--- config.mk ---
export PLATFORM = asap7
export DESIGN_NAME = multicycle_control_fsm
export DESIGN_NICKNAME = d
export VERILOG_FILES = /design/src/rtl/multicycle_control_fsm.sv
export SDC_FILE = /design/constraint.sdc
export NUM_CORES = 1
export LEC_CHECK = 0
export BUFFER_PORTS_ARGS = -buffer_cell BUFx2_ASAP7_75t_R
export CORE_AREA = 1 1 6.7 6.9
export CORNER = WC
export DETAILED_ROUTE_END_ITERATION = 12
export DIE_AREA = 0 0 7.7 7.9
export GPL_TIMING_DRIVEN = 0
export PLACE_DENSITY = 0.81
export SYNTH_ARGS = -nofsm -noshare
export SYNTH_HDL_FRONTEND = slang
export SYNTH_SLANG_ARGS = --single-unit
--- constraint.sdc ---
# times in ps, capacitances in fF
create_clock -name clk -period 1055 [get_ports clk]
set_input_delay 0 -clock clk [delete_from_list [all_inputs] [get_ports clk]]
set_output_delay 0 -clock clk [all_outputs]
set_load 5 [all_outputs]
--- src/rtl/multicycle_control_fsm.sv ---
// Moore control sequencer for a multicycle MIPS datapath with a shared memory.
// It waits on the MemReady handshake with a timeout and flags opcodes it cannot execute.
module multicycle_control_fsm #(
    parameter int TIMEOUT_CYCLES = 15
) (
    input  logic       clk,
    input  logic       reset,
    input  logic [5:0] Opcode,
    input  logic       MemReady,
    output logic       PCWrite,
    output logic       BranchEQ,
    output logic       BranchNE,
    output logic       IorD,
    output logic       MemRead,
    output logic       MemWrite,
    output logic       IRWrite,
    output logic       MemtoReg,
    output logic       RegDst,
    output logic       RegWrite,
    output logic       ALUSrcA,
    output logic [1:0] ALUSrcB,
    output logic [1:0] PCSource,
    output logic [2:0] ALUOp,
    output logic       IllegalOp,
    output logic       BusError,
    output logic [3:0] State
);

    typedef enum logic [3:0] {
        FETCH  = 4'd0,
        DECODE = 4'd1,
        MEMADR = 4'd2,
        MEMRD  = 4'd3,
        MEMWB  = 4'd4,
        MEMWR  = 4'd5,
        RTYPE  = 4'd6,
        RWB    = 4'd7,
        BRANCH = 4'd8,
        JUMP   = 4'd9,
        IMM    = 4'd10,
        IWB    = 4'd11
    } state_t;

    localparam logic [5:0] OP_RTYPE = 6'h00;
    localparam logic [5:0] OP_J     = 6'h02;
    localparam logic [5:0] OP_BEQ   = 6'h04;
    localparam logic [5:0] OP_BNE   = 6'h05;
    localparam logic [5:0] OP_ADDI  = 6'h08;
    localparam logic [5:0] OP_ORI   = 6'h0D;
    localparam logic [5:0] OP_LW    = 6'h23;
    localparam logic [5:0] OP_SW    = 6'h2B;

    localparam logic [7:0] WAIT_LIMIT = 8'(TIMEOUT_CYCLES - 1);

    state_t     state;
    state_t     nextState;
    logic [7:0] waitCount;
    logic       memState;
    logic       timeout;
    logic       illegalDecode;

    assign State    = state;
    assign memState = (state == FETCH) || (state == MEMRD) || (state == MEMWR);
    assign timeout  = memState && !MemReady && (waitCount == WAIT_LIMIT);

    always_ff @(posedge clk) begin
        if (reset) begin
            state     <= FETCH;
            IllegalOp <= 1'b0;
            BusError  <= 1'b0;
        end else begin
            state     <= nextState;
            IllegalOp <= illegalDecode;
            BusError  <= timeout;
        end
    end

    // The counter restarts whenever the state changes, so every memory state begins its wait at zero.
    always_ff @(posedge clk) begin
        if (reset) begin
            waitCount <= 8'd0;
        end else if (MemReady || timeout || (nextState != state)) begin
            waitCount <= 8'd0;
        end else if (memState) begin
            waitCount <= waitCount + 8'd1;
        end
    end

    always_comb begin
        nextState     = state;
        illegalDecode = 1'b0;
        PCWrite       = 1'b0;
        BranchEQ      = 1'b0;
        BranchNE      = 1'b0;
        IorD          = 1'b0;
        MemRead       = 1'b0;
        MemWrite      = 1'b0;
        IRWrite       = 1'b0;
        MemtoReg      = 1'b0;
        RegDst        = 1'b0;
        RegWrite      = 1'b0;
        ALUSrcA       = 1'b0;
        ALUSrcB       = 2'b00;
        PCSource      = 2'b00;
        ALUOp         = 3'b000;

        case (state)
            FETCH: begin
                MemRead = 1'b1;
                ALUSrcB = 2'b01;
                if (MemReady) begin
                    IRWrite   = 1'b1;
                    PCWrite   = 1'b1;
                    nextState = DECODE;
                end
            end
            DECODE: begin
                ALUSrcB = 2'b11;
                case (Opcode)
                    OP_LW, OP_SW:     nextState = MEMADR;
                    OP_RTYPE:         nextState = RTYPE;
                    OP_BEQ, OP_BNE:   nextState = BRANCH;
                    OP_J:             nextState = JUMP;
                    OP_ADDI, OP_ORI:  nextState = IMM;
                    default: begin
                        illegalDecode = 1'b1;
                        nextState     = FETCH;
                    end
                endcase
            end
            MEMADR: begin
                ALUSrcA   = 1'b1;
                ALUSrcB   = 2'b10;
                nextState = (Opcode == OP_LW) ? MEMRD : MEMWR;
            end
            MEMRD: begin
                MemRead = 1'b1;
                IorD    = 1'b1;
                if (MemReady) begin
                    nextState = MEMWB;
                end else if (timeout) begin
                    nextState = FETCH;
                end
            end
            MEMWB: begin
                RegWrite  = 1'b1;
                MemtoReg  = 1'b1;
                nextState = FETCH;
            end
            MEMWR: begin
                MemWrite = 1'b1;
                IorD     = 1'b1;
                if (MemReady || timeout) begin
                    nextState = FETCH;
                end
            end
            RTYPE: begin
                ALUSrcA   = 1'b1;
                ALUOp     = 3'b010;
                nextState = RWB;
            end
            RWB: begin
                RegWrite  = 1'b1;
                RegDst    = 1'b1;
                nextState = FETCH;
            end
            BRANCH: begin
                ALUSrcA   = 1'b1;
                ALUOp     = 3'b001;
                PCSource  = 2'b01;
                BranchEQ  = (Opcode == OP_BEQ);
                BranchNE  = (Opcode == OP_BNE);
                nextState = FETCH;
            end
            JUMP: begin
                PCWrite   = 1'b1;
                PCSource  = 2'b10;
                nextState = FETCH;
            end
            IMM: begin
                ALUSrcA   = 1'b1;
                ALUSrcB   = 2'b10;
                ALUOp     = (Opcode == OP_ORI) ? 3'b011 : 3'b000;
                nextState = IWB;
            end
            IWB: begin
                RegWrite  = 1'b1;
                nextState = FETCH;
            end
            default: nextState = FETCH;
        endcase

        // A reset cycle must never commit architectural state, whatever state it interrupts.
        if (reset) begin
            nextState     = FETCH;
            illegalDecode = 1'b0;
            PCWrite       = 1'b0;
            IRWrite       = 1'b0;
            RegWrite      = 1'b0;
            MemWrite      = 1'b0;
            BranchEQ      = 1'b0;
            BranchNE      = 1'b0;
        end
    end

endmodule

# After elaboration in Yosys (flattened, before gate mapping)
# Index checks and enable logic that the tools add are counted.
[classes] muxes=31 add_sub_neg=1 n_eq_ne=20 bitwise_logic=1 reduce_logical=20
[ops] cell="$pmux 4 s7" count=1
[ops] cell="$mux 4" count=5
[ops] cell="$pmux 4 s5" count=1
[ops] cell="$mux 1" count=18
[ops] cell="$eq 4x3->1 const B" count=4
[ops] cell="$eq 4x4->1 const B" count=4
[ops] cell="$reduce_or 2->1" count=8
[ops] cell="$eq 6x3->1 const B" count=2
[ops] cell="$eq 6x4->1 const B" count=2
[ops] cell="$eq 6x6->1 const B" count=2
[ops] cell="$pmux 2 s3" count=2
[ops] cell="$add 8x1->8 const B" count=1
[ops] cell="$eq 4x2->1 const B" count=2
[ops] cell="$eq 8x4->1 const B" count=1
[ops] cell="$reduce_or 8->1" count=1
[ops] cell="$eq 6x2->1 const B" count=1
[ops] cell="$logic_not 6->1" count=1
[ops] cell="$eq 4x1->1 const B" count=1
[ops] cell="$logic_not 4->1" count=1
[ops] cell="$logic_or 1x1->1" count=4
[ops] cell="$ne 4x4->1" count=1
[ops] cell="$pmux 2 s2" count=1
[ops] cell="$reduce_or 4->1" count=1
[ops] cell="$mux 3" count=1
[ops] cell="6 further kinds" count=7
[word_totals] inputBits=9 register_bits=14 wordCells=77 output_inout_bits=24

# Logic depth before layout (Yosys ltp)
# Gate-level depths: netlist (run 1).
[depth] ltp_word=12 depth_mapped=6 mapped_depth_nobuf=5

# Least setup slack after synthesis (run 1)
# OpenSTA, ideal clock, no wires.
[synth_path] path_type="register to register" start="register state[1] (netlist: State[1])" end="register waitCount[4]" path_buffers=1 arrival_time_ps=356.0 required_time_ps=1025.0 period_less_slack_ps=385.9 setup_ps=30.0 slack_ps=669.1 stages_incl_launch_ff=7 path_cell_list="DFFHQNx1 -> BUFx6f -> XOR2x1 -> AOI21x1 -> OR5x1 -> XOR2x2 -> AND3x1"
[synth_via] elab_chain_len=12 elab_cells_between_ends=21 classes_between="eq/ne (7); mux (6); reduce/logical (8)"
[synth_lines] element="from (decl)" line="55" text="state_t state;"
[synth_lines] element="from (signal assigned)" line="72" text="state <= nextState;"
[synth_lines] element="$eq 4x2->1 / $logic_not 4->1 (equally long branches)" line="63, 107"
[synth_lines] element="$logic_or 1x1->1 (2 in a row)" line="63" text="assign memState = (state == FETCH) || (state == MEMRD) || (state == MEMWR);"
[synth_lines] element="$logic_and 1x1->1 (2 in a row)" line="64" text="assign timeout = memState && !MemReady && (waitCount == WAIT_LIMIT);"
[synth_lines] element="$mux 4 / $logic_or 1x1->1 (equally long branches)" line="141, 82, 153"
[synth_lines] element="$mux 4 (on tied branches)" line="139, 153"
[synth_lines] element="$pmux 4 s7" line="107" text="case (state)"
[synth_lines] element="$mux 4" line="194" text="if (reset) begin"
[synth_lines] element="$ne 4x4->1" line="82" text="end else if (MemReady || timeout || (nextState != state)) begin"
[synth_lines] element="$logic_or 1x1->1" line="82"
[synth_lines] element="$reduce_or 2->1 (no source line)"
[synth_lines] element="to (signal assigned)" line="85" text="waitCount <= waitCount + 8'd1;"
[synth_lines] element="to (decl)" line="57" text="logic [7:0] waitCount;"
# Parallel ways exist; a longest one is shown, timed or not.
# A chain may end at the register's enable or synchronous reset.

# Worst setup path in the final report (run 1)
[layout_path] start="register state[1] (netlist: State[1])" end="output BranchEQ"
[layout_via] elab_chain_len=3
[layout_lines] element="$eq 4x4->1" line="107"
[layout_lines] element="$mux 1" line="107"
[layout_lines] element="$mux 1" line="194"
[layout_lines] element="to (decl)" line="11" text="output logic BranchEQ,"
# No other way between the ends.

==> metrics, run 1 <==
Crit. End Element output port; diode count 0; later-pin clock latency in the skew report 62 ps; CTS root buffer BUFx2; Top FF cell, synth DFFHQNx1; area of all sequential standard cells 4.08 sq um; DRT Pass-1 Iters 4; Setup Skew between 4 and 5 ps; Peak VDD IR 0.000995 V; die area between 60 and 70 sq um; Yosys cell types 38; htree depth 1; post-route ant nets 0; DR vias/cell roughly 6.7; Vias 1571; Port Buffers 29; RSZ-0062 raised after global routing no; LEAKAGE 0.308 uW; WL M2 roughly 130 um; Final Hold Viols 0; Synth warnings 1; commonest non-fill, non-tap cell in the layout BUFx2; Pins Over Slew Limit 0; post-synth top area share between 20 and 25%; Clk pin slew, worst setup/hold paths ~40 ps; Reg2Reg Depth 6; area grow syn2layout 22.8%; Avg Cell Area, Syn 0.115 sq um; share of cells above drive strength 1 44.8%; MaxCap Viol Count 0; CTS Buffer Depth 2; RD Place Congestion 0.494; startpoint types flop; Die Y 7.90 um; worst-path cell chain BUFx6f > BUFx2 > AND3x1 > AND4x1 > AND4x1 > BUFx2; I/O pins 33; area of the multi-input gates ~12 sq um; die extent in x 7.70 um; max_slew headroom between 50% and 60%; Hold Path Class in2reg; pin count of the biggest net entering global routing 11; DR WL M4 42 um; Critical Path Slowest Stage Cell DFFHQNx1; critical path arrival between 400 and 500 ps; CP max FO 10; DR WL M3 between 150 and 200 um; Max stage delay on crit path 86 ps; DRC viols 0; Async SR Flop Fraction 0%; syn_nets 163; vias in the first global route 1478; FP Rows 21; commonest non-fill, non-tap cells in the layout BUFx2, AND3x1, INVx1; # setup viols final 0; crit share post-route 40.7%; Hold Path Cell Cnt 3; Post-Syn Instances between 150 and 200; area of the mapped netlist between 15 and 20 sq um; worst-margin pin slew 130 ps; Synth area leaders DFFHQNx1, AND3x1, AND2x2; Nets between 200 and 250; Levels on crit path 6; PD cells ~1300 mW/mm^2; First DRT Iteration DRCs 45; Filler Cell Count 191; core region area about 32 sq um; fmax 2330 MHz; crit path kind reg2out; wire per inst 1.58 um; delay-heaviest family, CP simple AND/OR/NAND/NOR gates; GRT Overall Usage 7.73%; Synth area leader DFFHQNx1; Period minus WS final approximately 430 ps; register area share after synthesis ~23%; power consumption approximately 28 uW; first-pass GRT wire length about 620 um; outcome finished clean; initial core utilization between 50% and 60%; Detailed Route WL 370 um; HPWL Detailed 296 um; GRT overflow 0; Worst Path Buf+Inv 3; Worst Path Required 1055 ps; CTS tree done; total CTS buffers 3; Setup TNS 0 ps; # clock sinks 14; Synth Register Bits 14
## worst register-to-register path: cells and delay by family, from the launching register on
kind | cells | stage delay, ps
DFF | 1 | 106
and+or+nand+nor | 3 | 159
AOI/OAI and AO/OA | 1 | 67
buffers and inverters | 2 | 67
## stage by stage
step | area (sq um) | std cells | hold WS [ps] | util (%) | worst slack (ps)
finish | 21.7 | 234 | 8.77 | 67.6 | 625
floorplan | 17.7 | 154 | 17.6 | - | 669
detailed placement | 21.0 | 225 | 55.3 | 65.4 | 641
global placement | 21.0 | 225 | 53.4 | 65.4 | 650
CTS | 21.7 | 234 | 6.24 | 67.6 | 626
global route | 21.7 | 234 | 8.00 | 67.6 | 613
## state kept, by name, indices dropped and copies added (netlist names)
name,count
State,4
BusError,1
IllegalOp,1
waitCount,8
## final timing paths
path	from	endpoint	slack, ps
min	MemReady	State[0]$_SDFF_PP0_	9
max reg2reg	State[0]$_SDFF_PP0_	waitCount[3]$_SDFFE_PP0P_	637
max	State[1]$_SDFF_PP0_	BranchEQ	625
min reg2reg	waitCount[6]$_SDFFE_PP0P_	waitCount[6]$_SDFFE_PP0P_	104
## synth_stat cells (3+ instances only)
master	number
OR2x2	3
OA21x2	6
BUFx2	6
NOR2x1	6
DFFHQNx1	14
AND4x1	7
OR4x1	4
OR3x1	5
AO21x1	7
AND2x2	11
AND4x2	5
OAI21x1	3
INVx1	17
NAND2x1	5
AND3x1	20
## layout make-up
cell class | count | share of cell area, %
Buffer | 11 | 4.69
Clock buffer | 4 | 1.54
Inverter | 19 | 4.16
Multi-Input combinational cell | 109 | 53.6
Sequential cell | 14 | 18.8
Tap cell | 42 | 5.63
Tie cell | 1 | 0.201
Timing Repair Buffer | 34 | 11.4
## logic make-up (layout without fill, tap and decap cells)
logic type / Yosys count / after routing / synth area share, %
AND/OR/NAND/NOR: 74 / 74 / 40.5
AO/OA/AOI/OAI: 31 / 31 / 21.6
buffers and inverters: 30 / 68 / 10.9
flip-flops: 14 / 14 / 23.1
XOR/XNOR: 4 / 4 / 3.71
other: 1 / 1 / 0.247
## what timing repair did
item                                   CTS  global route
setup buffers                            0             0
endpoints found under the hold margin    2             0
setup endpoints to repair                0             0
hold buffers                             5             0
resized for setup                        0             0
## power breakdown
group | total, uW | internal (uW) | switching [uW]
Combinational | 7.07 | 2.89 | 3.91
Sequential | 12.8 | 12.6 | 0.232
Clock | 7.63 | 3.62 | 4.01
Total | 27.5 | 19.1 | 8.16
## per-layer routing
layer	track usage (%)	share of wire, %	up-vias
M7	0	0	-
M6	0	0	0
M5	2.60	4.6	0
M4	1.98	11	24
M3	15.1	48	118
M2	17.8	35	802
M1	-	-	627
No activity file was read; power rests on OpenSTA's default activity.
==> run 2: changes to the inputs <==
--- a/config.mk
+++ b/config.mk
@@ -6,12 +6,12 @@
 export NUM_CORES = 1
 export LEC_CHECK = 0
 export BUFFER_PORTS_ARGS = -buffer_cell BUFx2_ASAP7_75t_R
-export CORE_AREA = 1 1 6.7 6.9
+export CORE_AREA = 1 1 7.2 7.4
 export CORNER = WC
 export DETAILED_ROUTE_END_ITERATION = 12
-export DIE_AREA = 0 0 7.7 7.9
+export DIE_AREA = 0 0 8.2 8.4
 export GPL_TIMING_DRIVEN = 0
-export PLACE_DENSITY = 0.81
+export PLACE_DENSITY = 0.73
 export SYNTH_ARGS = -nofsm -noshare
 export SYNTH_HDL_FRONTEND = slang
 export SYNTH_SLANG_ARGS = --single-unit
==> constraint.sdc (replaced) <==
# times in ps, capacitances in fF
create_clock -name clk -period 390 [get_ports clk]
set_input_delay 0 -clock clk [delete_from_list [all_inputs] [get_ports clk]]
set_output_delay 0 -clock clk [all_outputs]
set_load 5 [all_outputs]
==> run 2 against run 1 <==
  * The flow now finishes with violations (negative setup slack)
  * Power grew to 2.7 times the previous value
  * Setup slack worse by 640 ps
  * Register-to-register slack lost 650 ps
  * Non-clock buffer count is 6 higher
  * Worst hold slack worse by 3.9 ps
  * Routed wire length rose by 4.6%
  * Clock skew about the same
  * Critical path depth unchanged
  * Sequential power rose to 2.7 times the previous value
  * Critical endpoint is now waitCount[4]$_SDFFE_PP0P_
==> metrics, run 2 (synthesis gave the netlist of run 1 again) <==
clock share of power 27.2%; diode count 0; I/O pins 33; FP Rows 23; RSZ-0062 raised after global routing yes; Worst Path Required 433 ps; fmax around 2500 MHz; Setup Skew 4.59 ps; Switching Fraction between 20% and 30%; DRC viols 0; crit share post-route 103%; die area 68.9 sq um; pin count of the biggest net entering global routing 11; Top reg by flops waitCount; M3 usage 14.1%; GRT overflow 0; Seq pwr share 45.7%; CP max FO 10; most used routing layer in global routing M2; Detailed Route WL around 390 um; worst-path cell chain BUFx6f > AND3x2 > AOI21x1 > OR5x1 > XOR2x2 > AND3x1; first-pass GRT wire length 630 um; PD cells 3290 mW/mm^2; M2 Use GR 15.0%; later-pin clock latency in the skew report 63 ps; initial core utilization 46.3%; combinational fraction of design power 27.0%; switching power 22.4 uW; commonest non-fill, non-tap cell in the layout BUFx2; RD Place Congestion 0.494; share of cells above drive strength 1 49.5%; area grow syn2layout 29.5%; Setup TNS -21.4 ps; MaxCap Viol Count 0; critical path arrival between 400 and 500 ps; # clock sinks 14; Port Buffers 29; Pins Over Slew Limit 0; Hold Path Class in2reg; final core occ roughly three fifths; DR vias/cell 6.48; startpoint types flop; CTS tree done; max_slew headroom about three quarters; LEAKAGE 0.338 uW; Peak VDD IR 0.00126 V; commonest non-fill, non-tap cells in the layout BUFx2, AND3x1, INVx1; die extent in x 8.20 um; vias in the first global route 1482; GRT Overall Usage 6.89%; Crit. End Element flop; core region area 38.2 sq um; CTS Buffer Depth 2; wire per inst 1.59 um; # setup viols final 3; First DRT Iteration DRCs 46; htree depth 1; DRT Pass-1 Iters 2; Die Y 8.40 um; final setup margin -12.7 ps; Period minus WS final roughly 400 ps; Vias 1582; failing checks negative setup slack; Nets 208; worst-margin pin slew slightly above 80 ps; Final Hold Viols 0; HPWL Detailed between 200 and 300 um; Critical Path Slowest Stage Cell OR5x1; Largest register FFs 8; M4 GRT Util 2.70%; CTS root buffer BUFx2; crit path kind reg2reg; Clk pin slew, worst setup/hold paths 40 ps; Max stage delay on crit path 95 ps; total CTS buffers 3; post-route ant nets 0; Pint 52.7 uW; outcome complete, but fails checks
run 2: path summary, 6_finish.rpt:
| kind | from | endpoint | slack [ps] | cells past startpoint |
|---|---|---|---|---|
| min | Opcode[4] | State[1]$_SDFF_PP0_ | 5 | 4 |
| max | State[2]$_SDFF_PP0_ | waitCount[4]$_SDFFE_PP0P_ | -13 | 6 |
| max reg2reg | State[2]$_SDFF_PP0_ | waitCount[4]$_SDFFE_PP0P_ | -13 | 6 |
| min reg2reg | waitCount[6]$_SDFFE_PP0P_ | waitCount[6]$_SDFFE_PP0P_ | 105 | 2 |
run 2: per-layer routing:
| layer | wire [um] | part of all wire [%] |
|---|---|---|
| M2 | 141 | 36 |
| M3 | 199 | 51 |
| M4 | 30 | 7.8 |
| M5 | 16 | 4.1 |
| M6 | 0 | 0 |
| M7 | 0 | 0 |
run 2: per-stage QoR:
| stage | area, sq um | setup slack, ps | power (uW) | hold WS, ps | instances |
|---|---|---|---|---|---|
| finish | 22.9 | -12.7 | 75.5 | 4.90 | 244 |
| global route | 22.9 | -20.8 | 77.4 | 5.08 | 244 |
| CTS | 22.3 | -9.32 | 75.1 | 3.54 | 241 |
| detailed placement | 21.2 | -24.5 | 54.3 | 55.7 | 229 |
| global placement | 21.2 | -14.6 | 54.1 | 54.5 | 229 |
| floorplan | 17.7 | 4.05 | 49.9 | 17.6 | 154 |
run 2: worst max-delay path: cells and delay by family (launching register included):
family,cells,cell delay (ps)
simple gates,3,178
compound gates,1,19
buf+inv,1,37
xor+xnor,1,59
flops,1,88
run 2: power by group through the flow:
stage	logic [uW]	registers, uW	clock network [uW]
after floorplan	14.0	35.9	0
after global placement	18.1	36.0	0
after detailed placement	18.3	36.0	0
after CTS	19.7	34.5	20.8
after global routing	21.2	34.6	21.6
final	20.4	34.5	20.5
run 2: what timing repair did:
item,in CTS,in global routing
pin swaps,4,4
gates cloned,0,0
hold endpoints to repair,2,0
endpoints found under the setup margin,10,12
resized for setup,7,9
setup buffers,4,3
hold buffers,4,0
run 2: area by class of cell:
cell class	instances	area, sq um
clock buffers	4	0.335
repair buffers	40	3.06
flip-flops and latches	14	4.08
well taps	46	1.34
tie cells	1	0.0437
plain buffers	11	1.28
fillers	205	15.3
multi-input cells	109	11.8
inverters	19	0.933
